### src/rtl/fx_sequencer.sv
// fx_sequencer: feeds x samples one at a time into an external FX pipeline,
// chaining each result back as the next datab operand, and reports the
// final accumulated sum.
//
// Ports
//   clk        : rising-edge clock
//   rst        : asynchronous active-low reset (release synchronised inside)
//   start      : one-cycle run request, sampled only in IDLE
//   n_samples  : number of samples in the run, latched on an accepted start
//   x_valid    : source has a sample on x_data
//   x_data     : IEEE-754 single-precision sample
//   x_ready    : sequencer accepts x_data this cycle (FETCH only)
//   fx_dataa   : x operand to the FX pipeline
//   fx_datab   : running-sum operand to the FX pipeline
//   fx_clk_en  : FX pipeline clock enable, high only while a pair is in flight
//   fx_result  : FX pipeline output
//   busy       : a run is in progress
//   done       : one-cycle pulse on run completion
//   sum        : final sum, stable from done until the next accepted start
module fx_sequencer #(
  parameter int unsigned FX_LATENCY = 32,
  parameter int unsigned CNT_W      = 16
) (
  input  logic             clk,
  input  logic             rst,
  input  logic             start,
  input  logic [CNT_W-1:0] n_samples,
  input  logic             x_valid,
  input  logic [31:0]      x_data,
  output logic             x_ready,
  output logic [31:0]      fx_dataa,
  output logic [31:0]      fx_datab,
  output logic             fx_clk_en,
  input  logic [31:0]      fx_result,
  output logic             busy,
  output logic             done,
  output logic [31:0]      sum
);

  localparam int unsigned DATA_W = 32;
  localparam int unsigned LAT_W  = (FX_LATENCY > 1) ? $clog2(FX_LATENCY) : 1;
  localparam logic [LAT_W-1:0] LAT_LOAD = LAT_W'(FX_LATENCY - 1);

  typedef enum logic [2:0] {
    IDLE    = 3'd0,
    FETCH   = 3'd1,
    ISSUE   = 3'd2,
    CAPTURE = 3'd3,
    FIN     = 3'd4
  } state_t;

  // Reset synchroniser: assertion is immediate, release lands on a clean edge.
  logic [1:0] rst_sync_q;
  logic       rst_n_int;

  always_ff @(posedge clk or negedge rst) begin
    if (!rst) begin
      rst_sync_q <= 2'b00;
    end else begin
      rst_sync_q <= {rst_sync_q[0], 1'b1};
    end
  end

  assign rst_n_int = rst_sync_q[1];

  state_t            state_q, state_d;
  logic [CNT_W-1:0]  rem_q, rem_d;
  logic [LAT_W-1:0]  lat_q, lat_d;
  logic [DATA_W-1:0] acc_q, acc_d;
  logic [DATA_W-1:0] dataa_q, dataa_d;
  logic [DATA_W-1:0] sum_q, sum_d;
  logic              x_ready_q, x_ready_d;
  logic              clk_en_q, clk_en_d;
  logic              busy_q, busy_d;
  logic              done_q, done_d;

  // State and datapath registers.
  always_ff @(posedge clk or negedge rst_n_int) begin
    if (!rst_n_int) begin
      state_q   <= IDLE;
      rem_q     <= '0;
      lat_q     <= '0;
      acc_q     <= '0;
      dataa_q   <= '0;
      sum_q     <= '0;
      x_ready_q <= 1'b0;
      clk_en_q  <= 1'b0;
      busy_q    <= 1'b0;
      done_q    <= 1'b0;
    end else begin
      state_q   <= state_d;
      rem_q     <= rem_d;
      lat_q     <= lat_d;
      acc_q     <= acc_d;
      dataa_q   <= dataa_d;
      sum_q     <= sum_d;
      x_ready_q <= x_ready_d;
      clk_en_q  <= clk_en_d;
      busy_q    <= busy_d;
      done_q    <= done_d;
    end
  end

  // Next-state, datapath updates and registered-output decode.
  always_comb begin
    state_d = state_q;
    rem_d   = rem_q;
    lat_d   = lat_q;
    acc_d   = acc_q;
    dataa_d = dataa_q;
    sum_d   = sum_q;

    case (state_q)
      IDLE: begin
        if (start) begin
          rem_d   = n_samples;
          acc_d   = '0;
          state_d = (n_samples == '0) ? FIN : FETCH;
        end
      end
      FETCH: begin
        if (x_valid && x_ready_q) begin
          dataa_d = x_data;
          lat_d   = LAT_LOAD;
          state_d = ISSUE;
        end
      end
      ISSUE: begin
        if (lat_q == '0) begin
          state_d = CAPTURE;
        end else begin
          lat_d = lat_q - LAT_W'(1);
        end
      end
      CAPTURE: begin
        acc_d   = fx_result;
        rem_d   = rem_q - CNT_W'(1);
        // Compare before decrement so a full-scale count never wraps.
        state_d = (rem_q != CNT_W'(1)) ? FETCH : FIN;
      end
      FIN: begin
        sum_d   = acc_q;
        state_d = IDLE;
      end
      default: state_d = IDLE;
    endcase

    // Outputs are registered from the state being entered, so they line up
    // with the state itself; done trails FIN so it coincides with sum.
    x_ready_d = (state_d == FETCH);
    clk_en_d  = (state_d == ISSUE);
    busy_d    = (state_d != IDLE);
    done_d    = (state_q == FIN);
  end

  assign x_ready   = x_ready_q;
  assign fx_dataa  = dataa_q;
  assign fx_datab  = acc_q;
  assign fx_clk_en = clk_en_q;
  assign busy      = busy_q;
  assign done      = done_q;
  assign sum       = sum_q;

endmodule
### config.mk
export PLATFORM = asap7
export DESIGN_NAME = fx_sequencer
export DESIGN_NICKNAME = d
export VERILOG_FILES = /design/src/rtl/fx_sequencer.sv
export SDC_FILE = /design/constraint.sdc
export NUM_CORES = 1
export LEC_CHECK = 0
export BUFFER_PORTS_ARGS = -buffer_cell BUFx2_ASAP7_75t_R
export CELL_PAD_IN_SITES_DETAIL_PLACEMENT = 0
export CELL_PAD_IN_SITES_GLOBAL_PLACEMENT = 1
export CORE_UTILIZATION = 42
export CORNER = TC
export CTS_CLUSTER_SIZE = 40
export DETAILED_ROUTE_END_ITERATION = 8
export GPL_TIMING_DRIVEN = 0
export PLACE_DENSITY = 0.81
export SYNTH_ARGS = -nofsm -noshare
export SYNTH_HDL_FRONTEND = slang
export SYNTH_SLANG_ARGS = --single-unit
### constraint.sdc
# times in ps, capacitances in fF
create_clock -name clk -period 480 [get_ports clk]
set_clock_uncertainty 10 [all_clocks]
set_input_delay 48 -clock clk [delete_from_list [all_inputs] [get_ports clk]]
set_output_delay 48 -clock clk [all_outputs]
set_load 1 [all_outputs]
### asap7_excerpts/config.mk
# Excerpt of asap7/config.mk
# The design's config.mk overrides what is set with ?=.
export DONT_USE_CELLS          = *x1p*_ASAP7* *xp*_ASAP7*
export DONT_USE_CELLS          += SDF* ICG*
export MIN_ROUTING_LAYER       ?= M2
export MIN_CLK_ROUTING_LAYER   ?= M4
export MAX_ROUTING_LAYER       ?= M7
### asap7_excerpts/tech.lef
# Excerpt of asap7/lef/asap7_tech_1x_201209.lef
LAYER M2
  TYPE ROUTING ;
  DIRECTION HORIZONTAL ;
  WIDTH 0.018 ;
  PITCH 0.045 0.036 ;
END M2
LAYER M3
  TYPE ROUTING ;
  DIRECTION VERTICAL ;
  PITCH 0.036 ;
  WIDTH 0.018 ;
END M3
LAYER M4
  TYPE ROUTING ;
  DIRECTION HORIZONTAL ;
  PITCH 0.048 ;
  WIDTH 0.024 ;
END M4
LAYER M5
  TYPE ROUTING ;
  DIRECTION VERTICAL ;
  PITCH 0.048 ;
  WIDTH 0.024 ;
END M5
LAYER M6
  TYPE ROUTING ;
  DIRECTION HORIZONTAL ;
  PITCH 0.064 ;
  WIDTH 0.032 ;
END M6
LAYER M7
  TYPE ROUTING ;
  DIRECTION VERTICAL ;
  PITCH 0.064 ;
  WIDTH 0.032 ;
  TYPE ROUTING ;
  DIRECTION VERTICAL ;
END M7
# Excerpt of asap7/lef/asap7sc7p5t_28_R_1x_220121a.lef
SITE asap7sc7p5t
  CLASS CORE ;
  SIZE 0.054 BY 0.270 ;
END asap7sc7p5t
### asap7_excerpts/setRC.tcl
# Excerpt of asap7/setRC.tcl
# Resistance in kohm and capacitance in fF, per um of wire. Final timing uses extracted values instead.
set_layer_rc -layer M2 -resistance 4.62311E-02 -capacitance 1.84542E-01
set_layer_rc -layer M3 -resistance 3.63251E-02 -capacitance 1.53955E-01
set_layer_rc -layer M4 -resistance 2.03083E-02 -capacitance 1.89434E-01
set_layer_rc -layer M5 -resistance 1.93005E-02 -capacitance 1.71593E-01
set_layer_rc -layer M6 -resistance 1.18619E-02 -capacitance 1.76146E-01
set_layer_rc -layer M7 -resistance 1.25311E-02 -capacitance 1.47030E-01
set_wire_rc -signal -resistance 3.23151E-02 -capacitance 1.73323E-01
set_wire_rc -clock -resistance 5.13971E-02 -capacitance 1.44549E-01
### asap7_excerpts/cells.lib
/* An excerpt, not the whole library; the values are those that the flow read. Cells: for some kinds
   of gate, the type with the most total area after synthesis of the first run. Some cells of the
   worst setup path after synthesis of the first run are included. Delay tables are given for some
   arcs of that path, cut to the rows and columns near its slews and loads. The other tables are
   samples, cut to their first index points. All files have the units and conditions of the first.
   Everything else is left out. */
/* asap7/lib/NLDM/asap7sc7p5t_AO_RVT_TT_nldm_211120.lib.gz */
library (asap7sc7p5t_AO_RVT_TT_nldm_211120) {
  delay_model : table_lookup;
  capacitive_load_unit (1,ff);
  leakage_power_unit : "1pW";
  time_unit : "1ps";
  voltage_unit : "1V";
  nom_temperature : 25;
  nom_voltage : 0.7;
  operating_conditions (PVT_0P7V_25C) {
    process : 1;
    temperature : 25;
    voltage : 0.7;
  }
  cell (AO32x1_ASAP7_75t_R) {
    area : 0.11664;
    leakage_power () {
      value : 118.948;
    }
    pin (Y) {
      direction : output;
      function : "(A1 * A2 * A3) + (B1 * B2)";
    }
    pin (A1) {
      direction : input;
      capacitance : 0.502399;
    }
    pin (A2) {
      direction : input;
      capacitance : 0.416872;
    }
    pin (A3) {
      direction : input;
      capacitance : 0.465327;
    }
    pin (B1) {
      direction : input;
      capacitance : 0.443051;
    }
    pin (B2) {
      direction : input;
      capacitance : 0.401133;
    }
  }
}
/* asap7/lib/NLDM/asap7sc7p5t_INVBUF_RVT_TT_nldm_220122.lib.gz */
library (asap7sc7p5t_INVBUF_RVT_TT_nldm_211120) {
  lu_table_template (delay_template_7x7_x1) {
    variable_1 : input_net_transition;
    variable_2 : total_output_net_capacitance;
  }
  cell (BUFx3_ASAP7_75t_R) {
    area : 0.08748;
    pin (Y) {
      direction : output;
      function : "A";
      timing () {
        related_pin : "A";
        timing_sense : positive_unate;
        timing_type : combinational;
        cell_rise (delay_template_7x7_x1) {
          index_1 ("10, 20, 40");
          index_2 ("5.76, 11.52, 23.04");
          values ( \
            "23.7218, 31.6066, 46.9681", \
            "26.961, 34.7612, 50.1283", \
            "32.3295, 40.228, 55.5787" \
          );
        }
      }
    }
    pin (A) {
      direction : input;
      capacitance : 0.62959;
    }
  }
  cell (INVx1_ASAP7_75t_R) {
    area : 0.04374;
    leakage_power () {
      value : 51.1588;
    }
    pin (Y) {
      direction : output;
      function : "!A";
      timing () {
        related_pin : "A";
        timing_sense : negative_unate;
        timing_type : combinational;
        cell_rise (delay_template_7x7_x1) {
          index_1 ("40, 80");
          index_2 ("0.72, 1.44");
          values ( \
            "15.6899, 20.6986", \
            "21.0838, 28.1233" \
          );
        }
      }
    }
    pin (A) {
      direction : input;
      capacitance : 0.619928;
    }
  }
}
/* asap7/lib/NLDM/asap7sc7p5t_OA_RVT_TT_nldm_211120.lib.gz */
library (asap7sc7p5t_OA_RVT_TT_nldm_211120) {
  cell (OA21x2_ASAP7_75t_R) {
    area : 0.10206;
    leakage_power () {
      value : 177.822;
    }
    pin (Y) {
      direction : output;
      function : "(A1 * B) + (A2 * B)";
    }
    pin (A1) {
      direction : input;
      capacitance : 0.554684;
    }
    pin (A2) {
      direction : input;
      capacitance : 0.584891;
    }
    pin (B) {
      direction : input;
      capacitance : 0.572654;
    }
  }
}
/* asap7/lib/NLDM/asap7sc7p5t_SEQ_RVT_TT_nldm_220123.lib */
library (asap7sc7p5t_SEQ_RVT_TT_nldm_220123) {
  lu_table_template (delay_template_7x7) {
    variable_1 : input_net_transition;
    variable_2 : total_output_net_capacitance;
  }
  power_lut_template (passive_power_template_7x1) {
    variable_1 : input_transition_time;
  }
  cell (DFFASRHQNx1_ASAP7_75t_R) {
    area : 0.37908;
    leakage_power () {
      value : 288.555;
    }
    pin (QN) {
      direction : output;
      function : "IQN";
      timing () {
        related_pin : "CLK";
        timing_sense : non_unate;
        timing_type : rising_edge;
        cell_fall (delay_template_7x7) {
          index_1 ("5, 10");
          index_2 ("2.88, 5.76, 11.52");
          values ( \
            "67.2161, 80.6453, 102.26", \
            "68.9454, 82.3745, 103.994" \
          );
        }
      }
    }
    pin (CLK) {
      direction : input;
      capacitance : 0.462899;
      internal_power () {
        when : "(!D * !RESETN * !SETN * !QN)";
        rise_power (passive_power_template_7x1) {
          index_1 ("5, 10");
          values ( \
            "0.267014, 0.264108" \
          );
        }
      }
    }
    pin (D) {
      direction : input;
      capacitance : 0.561679;
    }
    pin (RESETN) {
      direction : input;
      capacitance : 0.73979;
    }
    pin (SETN) {
      direction : input;
      capacitance : 1.07945;
    }
    ff (IQN,IQNN) {
      clear : "!SETN";
      clocked_on : "CLK";
      next_state : "!D";
      preset : "!RESETN";
    }
  }
}
/* asap7/lib/NLDM/asap7sc7p5t_SIMPLE_RVT_TT_nldm_211120.lib.gz */
library (asap7sc7p5t_SIMPLE_RVT_TT_nldm_211120) {
  lu_table_template (delay_template_7x7_x1) {
    variable_1 : input_net_transition;
    variable_2 : total_output_net_capacitance;
  }
  cell (AND5x1_ASAP7_75t_R) {
    area : 0.11664;
    pin (Y) {
      direction : output;
      function : "(A * B * C * D * E)";
      timing () {
        related_pin : "D";
        timing_sense : positive_unate;
        timing_type : combinational;
        cell_rise (delay_template_7x7_x1) {
          index_1 ("20, 40, 80");
          index_2 ("5.76, 11.52");
          values ( \
            "63.0427, 86.5839", \
            "66.12, 89.6583", \
            "71.088, 94.7693" \
          );
        }
      }
    }
    pin (A) {
      direction : input;
      capacitance : 0.515454;
    }
    pin (B) {
      direction : input;
      capacitance : 0.467662;
    }
    pin (C) {
      direction : input;
      capacitance : 0.466734;
    }
    pin (D) {
      direction : input;
      capacitance : 0.468173;
    }
    pin (E) {
      direction : input;
      capacitance : 0.505024;
    }
  }
  cell (NOR2x1_ASAP7_75t_R) {
    area : 0.08748;
    pin (Y) {
      direction : output;
      function : "(!A * !B)";
      timing () {
        related_pin : "A";
        timing_sense : negative_unate;
        timing_type : combinational;
        cell_fall (delay_template_7x7_x1) {
          index_1 ("10, 20, 40, 80");
          index_2 ("1.44, 2.88, 5.76");
          values ( \
            "12.9493, 17.715, 27.2421", \
            "16.4268, 21.2972, 30.6636", \
            "21.9899, 28.065, 37.7846", \
            "29.4085, 37.7984, 50.833" \
          );
        }
      }
    }
    pin (A) {
      direction : input;
      capacitance : 1.00136;
    }
    pin (B) {
      direction : input;
      capacitance : 1.01718;
    }
  }
  cell (OR3x1_ASAP7_75t_R) {
    area : 0.08748;
    leakage_power () {
      value : 98.7865;
    }
    pin (Y) {
      direction : output;
      function : "(A) + (B) + (C)";
    }
    pin (A) {
      direction : input;
      capacitance : 0.591509;
    }
    pin (B) {
      direction : input;
      capacitance : 0.553062;
    }
    pin (C) {
      direction : input;
      capacitance : 0.553348;
    }
  }
  cell (OR3x2_ASAP7_75t_R) {
    area : 0.10206;
    pin (Y) {
      direction : output;
      function : "(A) + (B) + (C)";
      timing () {
        related_pin : "A";
        timing_sense : positive_unate;
        timing_type : combinational;
        cell_fall (delay_template_7x7_x1) {
          index_1 ("10, 20, 40");
          index_2 ("2.88, 5.76");
          values ( \
            "37.9103, 44.5326", \
            "40.5017, 47.1283", \
            "46.6006, 53.2146" \
          );
        }
      }
    }
    pin (A) {
      direction : input;
      capacitance : 0.59146;
    }
    pin (B) {
      direction : input;
      capacitance : 0.551112;
    }
    pin (C) {
      direction : input;
      capacitance : 0.58047;
    }
  }
}
# Use of the excerpt's cells after synthesis of the first run
# synth_cells_by_type
lib_cell	count	area_um2
DFFASRHQNx1	126	47.764
INVx1	122	5.336
AO32x1	38	4.432
OA21x2	36	3.674
OR3x1	38	3.324
NOR2x1	35	3.062
AND5x1	5	0.583
BUFx3	3	0.262
OR3x2	1	0.102
types not in the excerpt (25)	149	14.376
all cells	553	82.916

# Slew, load and delay along the worst setup path after synthesis of the first run
# Ideal clock, no wire load.
# synth_launch
path_kind	register to register
launch_clock_arrival_ps	0.0
# synth_path_arcs
lib_cell	pins	edge_in_out	input_slew_ps	output_load_fF	arc_delay_ps
DFFASRHQNx1	CLK to QN	rise to fall	0.0	4.58	73.4
INVx1	A to Y	fall to rise	48.9	1.02	19.2
AND5x1	D to Y	rise to rise	21.8	0.63	42.3
BUFx3	A to Y	rise to rise	16.3	7.22	27.7
NOR2x1	A to Y	rise to fall	25.2	2.27	20.9
OR3x2	A to Y	fall to fall	23.6	4.30	44.9
AOI211x1	A2 to Y	fall to rise	24.3	0.56	16.1
# synth_capture
t_arrival_ps	244.5
required_ps	441.4
setup_slack_ps	196.9

==> results of run 1 <==
[cell type report]
class	count	area [um^2]	share of cell area
Clock inverter	12	1.27	0.0104
Inverter	123	5.44	0.0448
Tap cell	102	2.97	0.0245
Clock buffer	19	3.65	0.0300
Buffer	33	2.45	0.0202
Multi-Input combinational cell	270	27.3	0.225
Sequential cell	126	47.8	0.393
Timing Repair Buffer	335	25.0	0.206
Tie cell	127	5.55	0.0458
[critical path, cell delays in order, from the launching register on]
cell         delay, ps
DFFASRHQNx1         80
NOR2x1              51
NAND2x1             60
AND2x2              43
BUFx2               34
AO32x1              34
[cell usage in the layout (no fill, tap or decap), types with 2 or more instances in the layout]
cell	netlist	routed
BUFx2	30	364
TIEHIx1	1	127
DFFASRHQNx1	126	126
INVx1	122	121
AO21x1	41	41
OR3x1	38	38
AO32x1	38	38
OA21x2	36	36
NOR2x1	35	35
BUFx10	0	17
AND3x1	15	15
AND2x2	11	11
NAND2x1	8	8
AND5x1	5	5
AOI211x1	5	5
INVx4	0	5
AND4x1	4	4
OR4x1	4	4
OAI21x1	4	4
AO221x1	4	4
AOI21x1	4	4
INVx3	0	4
BUFx3	3	3
OA211x2	3	3
INVx5	0	3
OR5x1	2	2
NOR3x1	2	2
OR2x2	2	2
[report_power, final]
group | leakage (nW) | internal (mW) | switching (mW)
Combinational | 60.7 | 0.257 | 0.272
Clock | 6.65 | 0.168 | 0.136
Sequential | 20.3 | 0.411 | 0.0663
Total | 87.6 | 0.836 | 0.474
[cells by family (layout without fill, tap and decap cells)]
| group | Yosys count | in the layout | synth area share |
|---|---|---|---|
| compound gates | 140 | 140 | 0.184 |
| simple gates | 130 | 130 | 0.145 |
| other cells | 1 | 127 | 0.000528 |
| buf+inv | 156 | 522 | 0.0946 |
| flops | 126 | 126 | 0.576 |
[state kept, by name (all words and copies together), names as in the netlist]
signal,count
busy,1
sum,32
x_ready,1
state_q,3
rem_q,16
rst_sync_q,2
fx_clk_en,1
lat_q,5
fx_datab,32
done,1
fx_dataa,32
[how the worst min path moves through the flow]
stage,startpoint,endpoint,slack (ps),cells after the start
after global placement,rst,rst_sync_q[0],30,1
after CTS,n_samples[12],rem_q[12],1,3
after detailed placement,rst,rst_sync_q[0],31,1
after floorplan,rst,rst_sync_q[0],17,0
final,rst,rst_sync_q[1],4,5
after global routing,rst,rst_sync_q[1],1,5
[metrics by stage]
step / instances / total power [mW]
6_report: 1147 / 1.31
5_1_grt: 1147 / 1.36
4_1_cts: 1146 / 1.31
3_5_place_dp: 966 / 0.987
3_3_place_gp: 964 / 0.980
2_1_floorplan: 679 / 0.833
[per-layer routing]
| layer | up-vias | part of all wire |
|---|---|---|
| M4 | 134 | 0.089 |
| M2 | 3820 | 0.34 |
| M5 | 0 | 0.050 |
| M3 | 498 | 0.52 |
| M1 | 2679 | - |
| M6 | 0 | 0 |
| M7 | - | 0 |
[timing repair]
| action | in CTS | in global routing |
|---|---|---|
| gates resized for setup | 0 | 0 |
| hold buffers | 149 | 1 |
| hold endpoints to repair | 80 | 1 |
==> flow_summary.rst, run 1 <==
.. list-table::
   :header-rows: 1

   * - Metric
     - Value
   * - Result of the run
     - completed
   * - Power density over the cells
     - 10,800 nW/um^2
   * - Register area share after synthesis
     - 0.576
   * - Num CTS Buffers
     - 17
   * - Vias in the first global route
     - 6,806
   * - CP Capture Point
     - fx_datab[25]
   * - Final Cycle Share
     - 0.704
   * - Ranking of synthesized cells by area
     - DFFASRHQNx1 (58%), INVx1 (6.4%), AO32x1 (5.3%)
   * - Cell with the most instances after synthesis
     - DFFASRHQNx1
   * - Worst min-delay path category
     - input pin to asynchronous set/reset pin
   * - Total setup buffers inserted after CTS
     - 0
   * - Routability cong.
     - 0.565
   * - Final worst hold slack
     - 3.80 ps
   * - Count of mapped cells out of synthesis
     - 553
   * - Ys async rst share
     - 1.00
   * - Drt pass-1 iters
     - 3
   * - Top-level port count
     - 184
   * - Required time of the critical path
     - 531 ps
   * - Unrepaired setup endpoints after global routing
     - false
   * - Total of warnings raised by yosys
     - 1
   * - Drt via density
     - 6.22
   * - Crit end category
     - register
   * - Type of the worst setup path
     - register to register
   * - Wire length on M2
     - 712 um
   * - Antenna violation net count after detailed routing
     - 0
   * - Global-route track usage on M3
     - 0.208
   * - Reg-to-reg startpoint
     - state_q[0]
   * - Cell area after placement
     - 106 um^2
   * - Number of different library cells in the post-synthesis netlist
     - 34
   * - M2 track utilization from global routing
     - 0.214
   * - Die X
     - 16.1 um
   * - Number of inserted filler cells in the final layout
     - 988
   * - Clk Latency, worst-skew pair
     - 84 ps
   * - Prevailing post-synth register cell
     - DFFASRHQNx1
   * - Worst slew slack as a fraction of its limit
     - 0.698
   * - Via Count
     - 7,131
   * - Die outline area
     - 258 um^2
   * - Max Root-Sink Buffers
     - 2
   * - Finish-stage setup viols
     - 0
   * - Maximum level of the CTS H-tree
     - 4
   * - Mean instance size in the synthesized netlist
     - 0.150 um^2
   * - Vertical die dimension
     - 16.1 um
   * - Synth Cell Area
     - 82.9 um^2
   * - Number of register bits inferred by synthesis
     - 126
   * - M4 wire length
     - 185 um
   * - Global-route congestion overflow total
     - 0
   * - Max Clock Freq
     - 2960 MHz
   * - Peak-usage layer in the global routing report
     - M2
   * - Data arrival time of the critical path
     - 389 ps
   * - Total of max-cap violations
     - 0
   * - Floorplan core area
     - 193 um^2
   * - Total global routing track utilization
     - 0.0992
   * - Setup slack after placement
     - 148 ps
   * - Worst Max-Slew Pin Slew
     - 96.6 ps
   * - Top cells by count, synth
     - DFFASRHQNx1 (126), INVx1 (122), AO21x1 (41)
   * - Clock-pin slew on the worst setup and hold paths
     - 16 ps
   * - Remaining design rule violation count
     - 0
   * - Sum of M3 wire segment lengths after detailed routing
     - 1080 um
   * - Starting density of the core
     - 0.431
   * - Maximum VDD drop
     - 3490 uV
   * - Std cell rows
     - 51
   * - Reg-to-Reg End
     - fx_datab[25]
   * - Final Hold Vio Count
     - 0
   * - Minimum setup slack among reg-to-reg paths
     - 142 ps
   * - Fin nets
     - 1,117
   * - Static Leakage
     - 87.6 nW
   * - Total negative slack for setup checks
     - 0 ps
   * - Largest fanout on the critical path
     - 10
   * - Min cycle time layout
     - 338 ps
   * - Final-report max-slew violation count
     - 0
   * - Final wirelength
     - 2080 um
   * - Area share of the largest cell type after synthesis
     - 0.576
   * - Routed length per instance
     - 1.81 um
   * - Startpoint of the most critical setup path
     - state_q[0]
   * - Clock tree root driver cell
     - BUFx4
   * - R2R cell count
     - 5
   * - Largest net degree at the start of global routing
     - 53
   * - Post-route cell area
     - 121 um^2
   * - Global-route track usage on M4
     - 0.0299
   * - Share of final-layout standard cells stronger than drive strength 1
     - 0.439
   * - First-pass GRT wire length
     - 3340 um
   * - Worst path setup slack after routing
     - 142 ps
   * - Number of port buffers
     - 183
   * - Placed wire-length estimate
     - 1470 um
   * - Final core occ
     - 0.630
   * - DRT iter0 DRCs
     - 203
   * - Clock tree from TritonCTS
     - done
   * - Library cell with the largest summed area after synthesis
     - DFFASRHQNx1
   * - Area growth from synthesis to layout
     - 46.4%
   * - Critical path startpoint category
     - register
   * - # clock sinks
     - 126
   * - Ant diodes
     - 0
(Power assumes the default switching activity.)
==> run 2, diff against run 1 <==
- ABC_AREA: default -> 1
- CORE_UTILIZATION: 42 -> 38
- PLACE_DENSITY: 0.81 -> 0.77
- clock period: 480 -> 285 ps (I/O delays scaled with it)
==> run 2 against run 1 <==
  * Via count rose by 6.0%
  * Largest cell class unchanged
  * Count of clock-buffer cells in the layout did not move
  * Critical endpoint is now rem_q[7]
  * Synthesized area rose by 6.1%
  * Setup slack got worse by 140 ps
==> flow_summary.rst, run 2 <==
.. list-table::
   :header-rows: 1

   * - Metric
     - Value
   * - Result of the run
     - completed
   * - Via Count
     - 7,560 (+6.0%)
   * - CP Capture Point
     - rem_q[7]
   * - Number of register bits inferred by synthesis
     - 126 (unchanged)
   * - Die X
     - 17.2 um (+7.3%)
   * - Final-report max-slew violation count
     - 0 (unchanged)
   * - Most common library cell in the layout ignoring fill and taps
     - BUFx2
   * - Slowest cell on the critical path
     - DFFASRHQNx1
   * - Drt via density
     - 5.71 (-8.1%)
   * - Crit end category
     - register
   * - Finish-stage setup viols
     - 0 (unchanged)
   * - Synth Cell Area
     - 88.0 um^2 (+6.1%)
   * - Clk Latency, worst-skew pair
     - 83 ps (about the same)
   * - Prevailing post-synth register cell
     - DFFASRHQNx1
   * - Reg-to-reg startpoint
     - state_q[0]
   * - Number of inserted filler cells in the final layout
     - 1,290 (+31%)
   * - Total area of sequential cells
     - 47.8 um^2 (unchanged)
   * - Number of different library cells in the post-synthesis netlist
     - 31 (-8.8%)
   * - Std cell rows
     - 56 (+9.8%)
   * - # clock sinks
     - 126 (unchanged)
   * - Remaining design rule violation count
     - 0 (unchanged)
   * - Ranking of synthesized cells by area
     - DFFASRHQNx1 (54%), AO21x1 (7.8%), INVx1 (7.0%)
   * - Internal Power
     - 1.52 mW (+81%)
   * - Power density over the cells
     - 17,800 nW/um^2 (+65%)
   * - Area used by multi-input combinational logic
     - 31.6 um^2 (+16%)
   * - Share of final-layout standard cells stronger than drive strength 1
     - 0.463 (+0.0240)
   * - Count of mapped cells out of synthesis
     - 618 (+12%)
   * - Die outline area
     - 296 um^2 (+15%)
   * - Routed length per instance
     - 1.62 um (-11%)
   * - Top cells by count, synth
     - INVx1 (140), DFFASRHQNx1 (126), AO21x1 (78)
   * - Area growth from synthesis to layout
     - 54.1%
   * - Worst stage delay on the critical path
     - 74 ps (-6 ps)
   * - Cell breakdown of the critical path
     - NAND2x1 > OR3x1 > BUFx6f > AND2x4 > BUFx4f > NOR2x1 > OAI21x1 > OA21x2
   * - Worst min-delay path category
     - input pin to register
   * - Clock tree from TritonCTS
     - done
   * - Sum of buffers and inverters on the critical path
     - 2 (+1)
   * - Number of port buffers
     - 183 (unchanged)
   * - Reg-to-Reg End
     - rem_q[7]
   * - Number of stages on the worst setup path
     - 8 (+3)
   * - Unrepaired setup endpoints after global routing
     - true
   * - Total of max-cap violations
     - 0 (unchanged)
   * - Num CTS Buffers
     - 17 (unchanged)
   * - Required time of the critical path
     - 339 ps (-192 ps)
   * - Mean instance size in the synthesized netlist
     - 0.142 um^2 (-5.0%)
   * - Cell with the most instances after synthesis
     - INVx1
   * - Share of total power in sequential cells
     - 0.317 (-0.047)
   * - Routability cong.
     - 0.547 (-3.2%)
   * - Commonest cells after routing, fill and taps aside
     - BUFx2 (438), INVx1 (136), TIEHIx1 (127)
   * - Critical path startpoint category
     - register
   * - Area share of the largest cell type after synthesis
     - 0.543 (-0.0333)
   * - Ant diodes
     - 0 (unchanged)
   * - Sum of internal, switching and leakage power
     - 2.41 mW (+84%)
   * - Static Leakage
     - 102 nW (+16%)
   * - First-pass GRT wire length
     - 3450 um (+3.2%)
   * - Maximum VDD drop
     - 5150 uV (+48%)
   * - Register area share after synthesis
     - 0.543 (-0.0333)
   * - Vias in the first global route
     - 7,310 (+7.4%)
   * - Startpoint of the most critical setup path
     - state_q[0]
   * - Largest net degree at the start of global routing
     - 53 (unchanged)
   * - Inst Count DP
     - 1,041 (+7.8%)
   * - R2R cell count
     - 8 (+3)
   * - Worst slew slack as a fraction of its limit
     - 0.675 (-0.0235)
   * - Final wirelength
     - 2140 um (+3.1%)
   * - Worst Max-Slew Pin Slew
     - 104 ps (+7.53 ps)
   * - Placed wire-length estimate
     - 1500 um (+2.1%)
   * - Portion of total power attributed to the clock network
     - 0.221 (-0.011)
   * - Cell class contributing the biggest share of worst-path delay
     - simple AND/OR/NAND/NOR gates
   * - Vertical die dimension
     - 17.2 um (+7.3%)
   * - Power dissipated by switching net loads
     - 0.895 mW (+89%)
   * - Floorplan core area
     - 229 um^2 (+19%)
   * - Total global routing track utilization
     - 0.0891 (-0.0101)
   * - Clock-pin slew on the worst setup and hold paths
     - 16 ps (about the same)
   * - Data arrival time of the critical path
     - 335 ps (-54 ps)
   * - Max Clock Freq
     - 3560 MHz (+20%)
   * - Global-route congestion overflow total
     - 0 (unchanged)
   * - Final Hold Vio Count
     - 0 (unchanged)
   * - Min cycle time layout
     - 281 ps (-57.0 ps)
   * - Final worst hold slack
     - 4.22 ps (+0.418 ps)
   * - Total of warnings raised by yosys
     - 1 (unchanged)
   * - DRT iter0 DRCs
     - 140 (-31%)
   * - Switching power as a share of total power
     - 0.371 (+0.00913)
   * - Minimum setup slack among reg-to-reg paths
     - 4 ps (-138 ps)
   * - Antenna violation net count after detailed routing
     - 0 (unchanged)
   * - Fin nets
     - 1,282 (+15%)
   * - Drt pass-1 iters
     - 4 (+1)
   * - Combinational power share
     - 0.463 (+0.059)
   * - Final Cycle Share
     - 0.986 (+0.282)
   * - Number of standard cells in the final layout excluding fillers
     - 1,323 (+15%)
   * - Ys async rst share
     - 1.00 (unchanged)
   * - Clock tree root driver cell
     - BUFx4
   * - Max Root-Sink Buffers
     - 2 (unchanged)
   * - Top-level port count
     - 184 (unchanged)
   * - Library cell with the largest summed area after synthesis
     - DFFASRHQNx1
   * - Maximum level of the CTS H-tree
     - 4 (unchanged)
   * - Largest fanout on the critical path
     - 10 (unchanged)
   * - Type of the worst setup path
     - register to register
   * - Starting density of the core
     - 0.384 (-0.0470)
==> run 2: how the worst min path moves through the flow <==
stage            startpoint  cells after the start            end
5_1_grt        n_samples[1]                      4       rem_q[1]
2_1_floorplan           rst                      0  rst_sync_q[0]
3_5_place_dp            rst                      1  rst_sync_q[0]
4_1_cts          x_data[11]                      4   fx_dataa[11]
6_report       n_samples[1]                      4       rem_q[1]
3_3_place_gp            rst                      1  rst_sync_q[0]
==> run 2: tightest hold or removal path, cell delays in order <==
cell,delay [ps]
BUFx2,15
BUFx2,19
BUFx2,18
OA211x2,30
==> run 2: cell type report <==
cell class                      instances  area share
Buffer                                 29      0.0199
Clock buffer                           19      0.0267
Clock inverter                         13      0.0141
Inverter                              144      0.0478
Multi-Input combinational cell        318       0.233
Sequential cell                       126       0.352
Tap cell                              112      0.0241
Tie cell                              127      0.0410
Timing Repair Buffer                  435       0.241
==> run 2: metrics by stage <==
| step | utilization | setup TNS, ps | cell area (um^2) | setup slack, ps |
|---|---|---|---|---|
| 6_report | 0.591 | 0 | 136 | 4.06 |
| 3_5_place_dp | 0.484 | -148 | 111 | -15.0 |
| 5_1_grt | 0.591 | -44.3 | 136 | -6.16 |
| 3_3_place_gp | 0.480 | -251 | 110 | -14.6 |
| 2_1_floorplan | - | 0 | 93.5 | 13.2 |
| 4_1_cts | 0.580 | 0 | 133 | 0.982 |
==> run 2: power groups by stage <==
stage	sequential (mW)	combinational [mW]	clock (mW)
after floorplan	0.771	0.713	0
after global placement	0.779	0.950	0
after detailed placement	0.780	0.960	0
after CTS	0.768	1.08	0.539
after global routing	0.774	1.18	0.555
final	0.764	1.12	0.532
==> run 2: routing by layer <==
metal  track usage  wire length, um  vias up
M1               -                -     2982
M2           0.192              777     4029
M3           0.190             1110      418
M4          0.0212              161      131
M5          0.0314               95        0
M6               0                0        0
M7               0                0        -
==> run 2: cells by family after synthesis <==
family,Yosys count,synth area share
AO/OA/AOI/OAI,148,0.172
XOR/XNOR,2,0.00364
buffers and inverters,173,0.0996
flip-flops,126,0.543
other,1,0.000497
AND/OR/NAND/NOR,168,0.182
==> run 2: what timing repair did <==
action,in CTS,in global routing
hold buffers,216,19
pin swaps,1,6
gates resized for setup,8,7
setup endpoints to repair,23,57
setup buffers,5,10
hold endpoints to repair,81,19
gates cloned,0,0
==> run 3, diff against run 2 <==
- CELL_PAD_IN_SITES_DETAIL_PLACEMENT: 0 -> default
- CELL_PAD_IN_SITES_GLOBAL_PLACEMENT: 1 -> default
- CORE_UTILIZATION: 38 -> 49
- PLACE_DENSITY: 0.77 -> 0.78
- SETUP_SLACK_MARGIN: default -> 50.0
==> run 3 against run 2 <==
  * Global-route usage increased by 4.3 points
  * Die area decreased by 20%
  * Combinational power increased by 18%
  * Flip-flop and latch count unchanged
  * Critical endpoint is now lat_q[1]
  * Critical path depth decreased by 1
  * Sequential power increased by 0.8%
  * Fmax increased by 2.9%
  * Setup slack improved by 7.8 ps
  * Highest routed layer is now M6
  * Count of clock-buffer cells in the layout increased by 4
  * Total power increased by 9.4%
==> flow_summary.rst, run 3 (synthesis results as in run 2) <==
.. list-table::
   :header-rows: 1

   * - Metric
     - Value
   * - Floorplan core area
     - 176 um^2 (-23%)
   * - Final-report max-slew violation count
     - 0 (unchanged)
   * - Vias in the first global route
     - 7,813 (+6.9%)
   * - Data arrival time of the critical path
     - 326 ps (-8 ps)
   * - Area growth from synthesis to layout
     - 65.6%
   * - Max Clock Freq
     - 3660 MHz (+2.9%)
   * - Unrepaired setup endpoints after global routing
     - true
   * - Final Hold Vio Count
     - 0 (unchanged)
   * - Static Leakage
     - 125 nW (+23%)
   * - M2 track utilization from global routing
     - 0.261 (+0.0687)
   * - Startpoint of the most critical setup path
     - state_q[1]
   * - Remaining design rule violation count
     - 0 (unchanged)
   * - Finish-stage setup viols
     - 0 (unchanged)
   * - Clock tree root driver cell
     - BUFx4
   * - Post-route cell area
     - 146 um^2 (+7.4%)
   * - Sum of internal, switching and leakage power
     - 2.64 mW (+9.4%)
   * - Largest net degree at the start of global routing
     - 55 (+3.8%)
   * - CP Capture Point
     - lat_q[1]
   * - Antenna violation net count after detailed routing
     - 0 (unchanged)
   * - Type of the worst setup path
     - register to register
   * - Routed length per instance
     - 2.20 um (+36%)
   * - Result of the run
     - completed
   * - Die X
     - 15.4 um (-11%)
   * - Worst Max-Slew Pin Slew
     - 96.1 ps (-8.01 ps)
   * - Minimum setup slack among reg-to-reg paths
     - 12 ps (+8 ps)
   * - Worst slew slack as a fraction of its limit
     - 0.700 (+0.0250)
   * - Worst min-delay path category
     - input pin to register
   * - Fin nets
     - 1,320 (+3.0%)
   * - Maximum level of the CTS H-tree
     - 4 (unchanged)
   * - R2R cell count
     - 7 (-1)
   * - Max Root-Sink Buffers
     - 2 (unchanged)
   * - Power density over the cells
     - 18,100 nW/um^2 (+1.9%)
   * - Final worst hold slack
     - 5.48 ps (+1.26 ps)
   * - Total of max-cap violations
     - 0 (unchanged)
   * - Num CTS Buffers
     - 17 (unchanged)
   * - Critical path startpoint category
     - register
   * - Global-route track usage on M4
     - 0.0412 (+0.0201)
   * - Maximum VDD drop
     - 5850 uV (+13%)
   * - Total global routing track utilization
     - 0.132 (+0.0434)
   * - Ant diodes
     - 0 (unchanged)
   * - Drt pass-1 iters
     - 6 (+2)
   * - Peak-usage layer in the global routing report
     - M3
   * - Top-level port count
     - 184 (unchanged)
   * - Crit end category
     - register
   * - First-pass GRT wire length
     - 4020 um (+17%)
   * - Starting density of the core
     - 0.499 (+0.115)
   * - Drt via density
     - 6.48 (+13%)
   * - Via Count
     - 8,725 (+15%)
   * - Clock tree from TritonCTS
     - done
   * - Routability cong.
     - 0.576 (+5.3%)
   * - Global-route congestion overflow total
     - 0 (unchanged)
   * - Cell area after placement
     - 113 um^2 (+2.0%)
   * - Final Cycle Share
     - 0.958 (-0.0275)
   * - Global-route track usage on M3
     - 0.297 (+0.106)
   * - Min cycle time layout
     - 273 ps (-7.83 ps)
   * - Vertical die dimension
     - 15.4 um (-11%)
   * - Commonest cells after routing, fill and taps aside
     - BUFx2 (428), INVx1 (132), TIEHIx1 (127)
   * - Placed wire-length estimate
     - 1460 um (-2.8%)
   * - Share of final-layout standard cells stronger than drive strength 1
     - 0.506 (+0.0424)
   * - DRT iter0 DRCs
     - 229 (+64%)
   * - Final wirelength
     - 2960 um (+38%)
   * - Clock-pin slew on the worst setup and hold paths
     - 14 ps (-2 ps)
   * - Clk Latency, worst-skew pair
     - 84 ps (about the same)
   * - Std cell rows
     - 49 (-13%)
   * - Most common library cell in the layout ignoring fill and taps
     - BUFx2
   * - # clock sinks
     - 126 (unchanged)
   * - Reg-to-reg startpoint
     - state_q[1]
   * - Die outline area
     - 237 um^2 (-20%)
   * - Largest fanout on the critical path
     - 8 (-2)
   * - Required time of the critical path
     - 338 ps (about the same)
   * - Number of port buffers
     - 183 (unchanged)
   * - Reg-to-Reg End
     - lat_q[1]
[run 3: cell types whose count changed in the layout (fill, tap and decap cells not counted), sizes merged]
cell,previous run,this run
BUF,483,523
INV,154,153
NAND2,42,43
CKINVDC,3,0
[run 3: how the worst min path moves through the flow]
| stage | start | endpoint | slack [ps] | depth (start not counted) |
|---|---|---|---|---|
| finish | n_samples[8] | rem_q[8] | 5 | 5 |
| global route | x_data[6] | fx_dataa[6] | 0.7 | 5 |
| CTS | fx_result[9] | fx_datab[9] | -8 | 4 |
| detailed placement | rst | rst_sync_q[0] | 11 | 1 |
| global placement | rst | rst_sync_q[0] | 11 | 1 |
| floorplan | rst | rst_sync_q[0] | -3 | 0 |
[run 3: routing by layer]
layer / routed length [um] / vias up
M7: 0 / -
M6: 1 / 0
M1: - / 3058
M5: 169 / 2
M2: 827 / 4562
M3: 1600 / 912
M4: 360 / 191
[run 3: report_power, final]
part / leakage [nW] / switching [mW] / internal, mW
combinational: 98.0 / 0.655 / 0.670
sequential: 19.9 / 0.0923 / 0.678
clock: 7.07 / 0.225 / 0.319
[run 3: worst max-delay path, cell delays in order (launching register included)]
cell	delay, ps
DFFASRHQNx1	68
INVx2	16
BUFx6f	23
OR4x1	38
BUFx6f	29
NAND2x2	30
NAND3x1	19
NAND2x2	15
[run 3: final cells by class]
class,count,area [um^2]
Buffer,29,5.06
Clock buffer,23,4.30
Clock inverter,8,0.656
Fill cell,599,30.7
Inverter,144,6.79
Multi-Input combinational cell,319,34.7
Sequential cell,126,47.8
Tap cell,98,2.86
Tie cell,127,5.55
Timing Repair Buffer,471,38.0
Timing Repair inverter,1,0.0875
[run 3: through the flow]
step	util	instances	TNS [ps]	worst slack (ps)
4_1_cts	0.792	1314	0	17.3
6_report	0.826	1346	0	11.9
3_3_place_gp	0.637	1025	-5.89	-1.99
5_1_grt	0.826	1346	0	5.71
3_5_place_dp	0.642	1027	-12.3	-3.30
2_1_floorplan	-	744	0	18.6
[run 3: timing repair]
action	CTS	global route
gates resized for setup	40	69
setup buffers	30	8
cloned	6	7
hold buffers	220	17
endpoints found under the hold margin	81	17
setup endpoints to repair	118	123
pin swaps	26	34
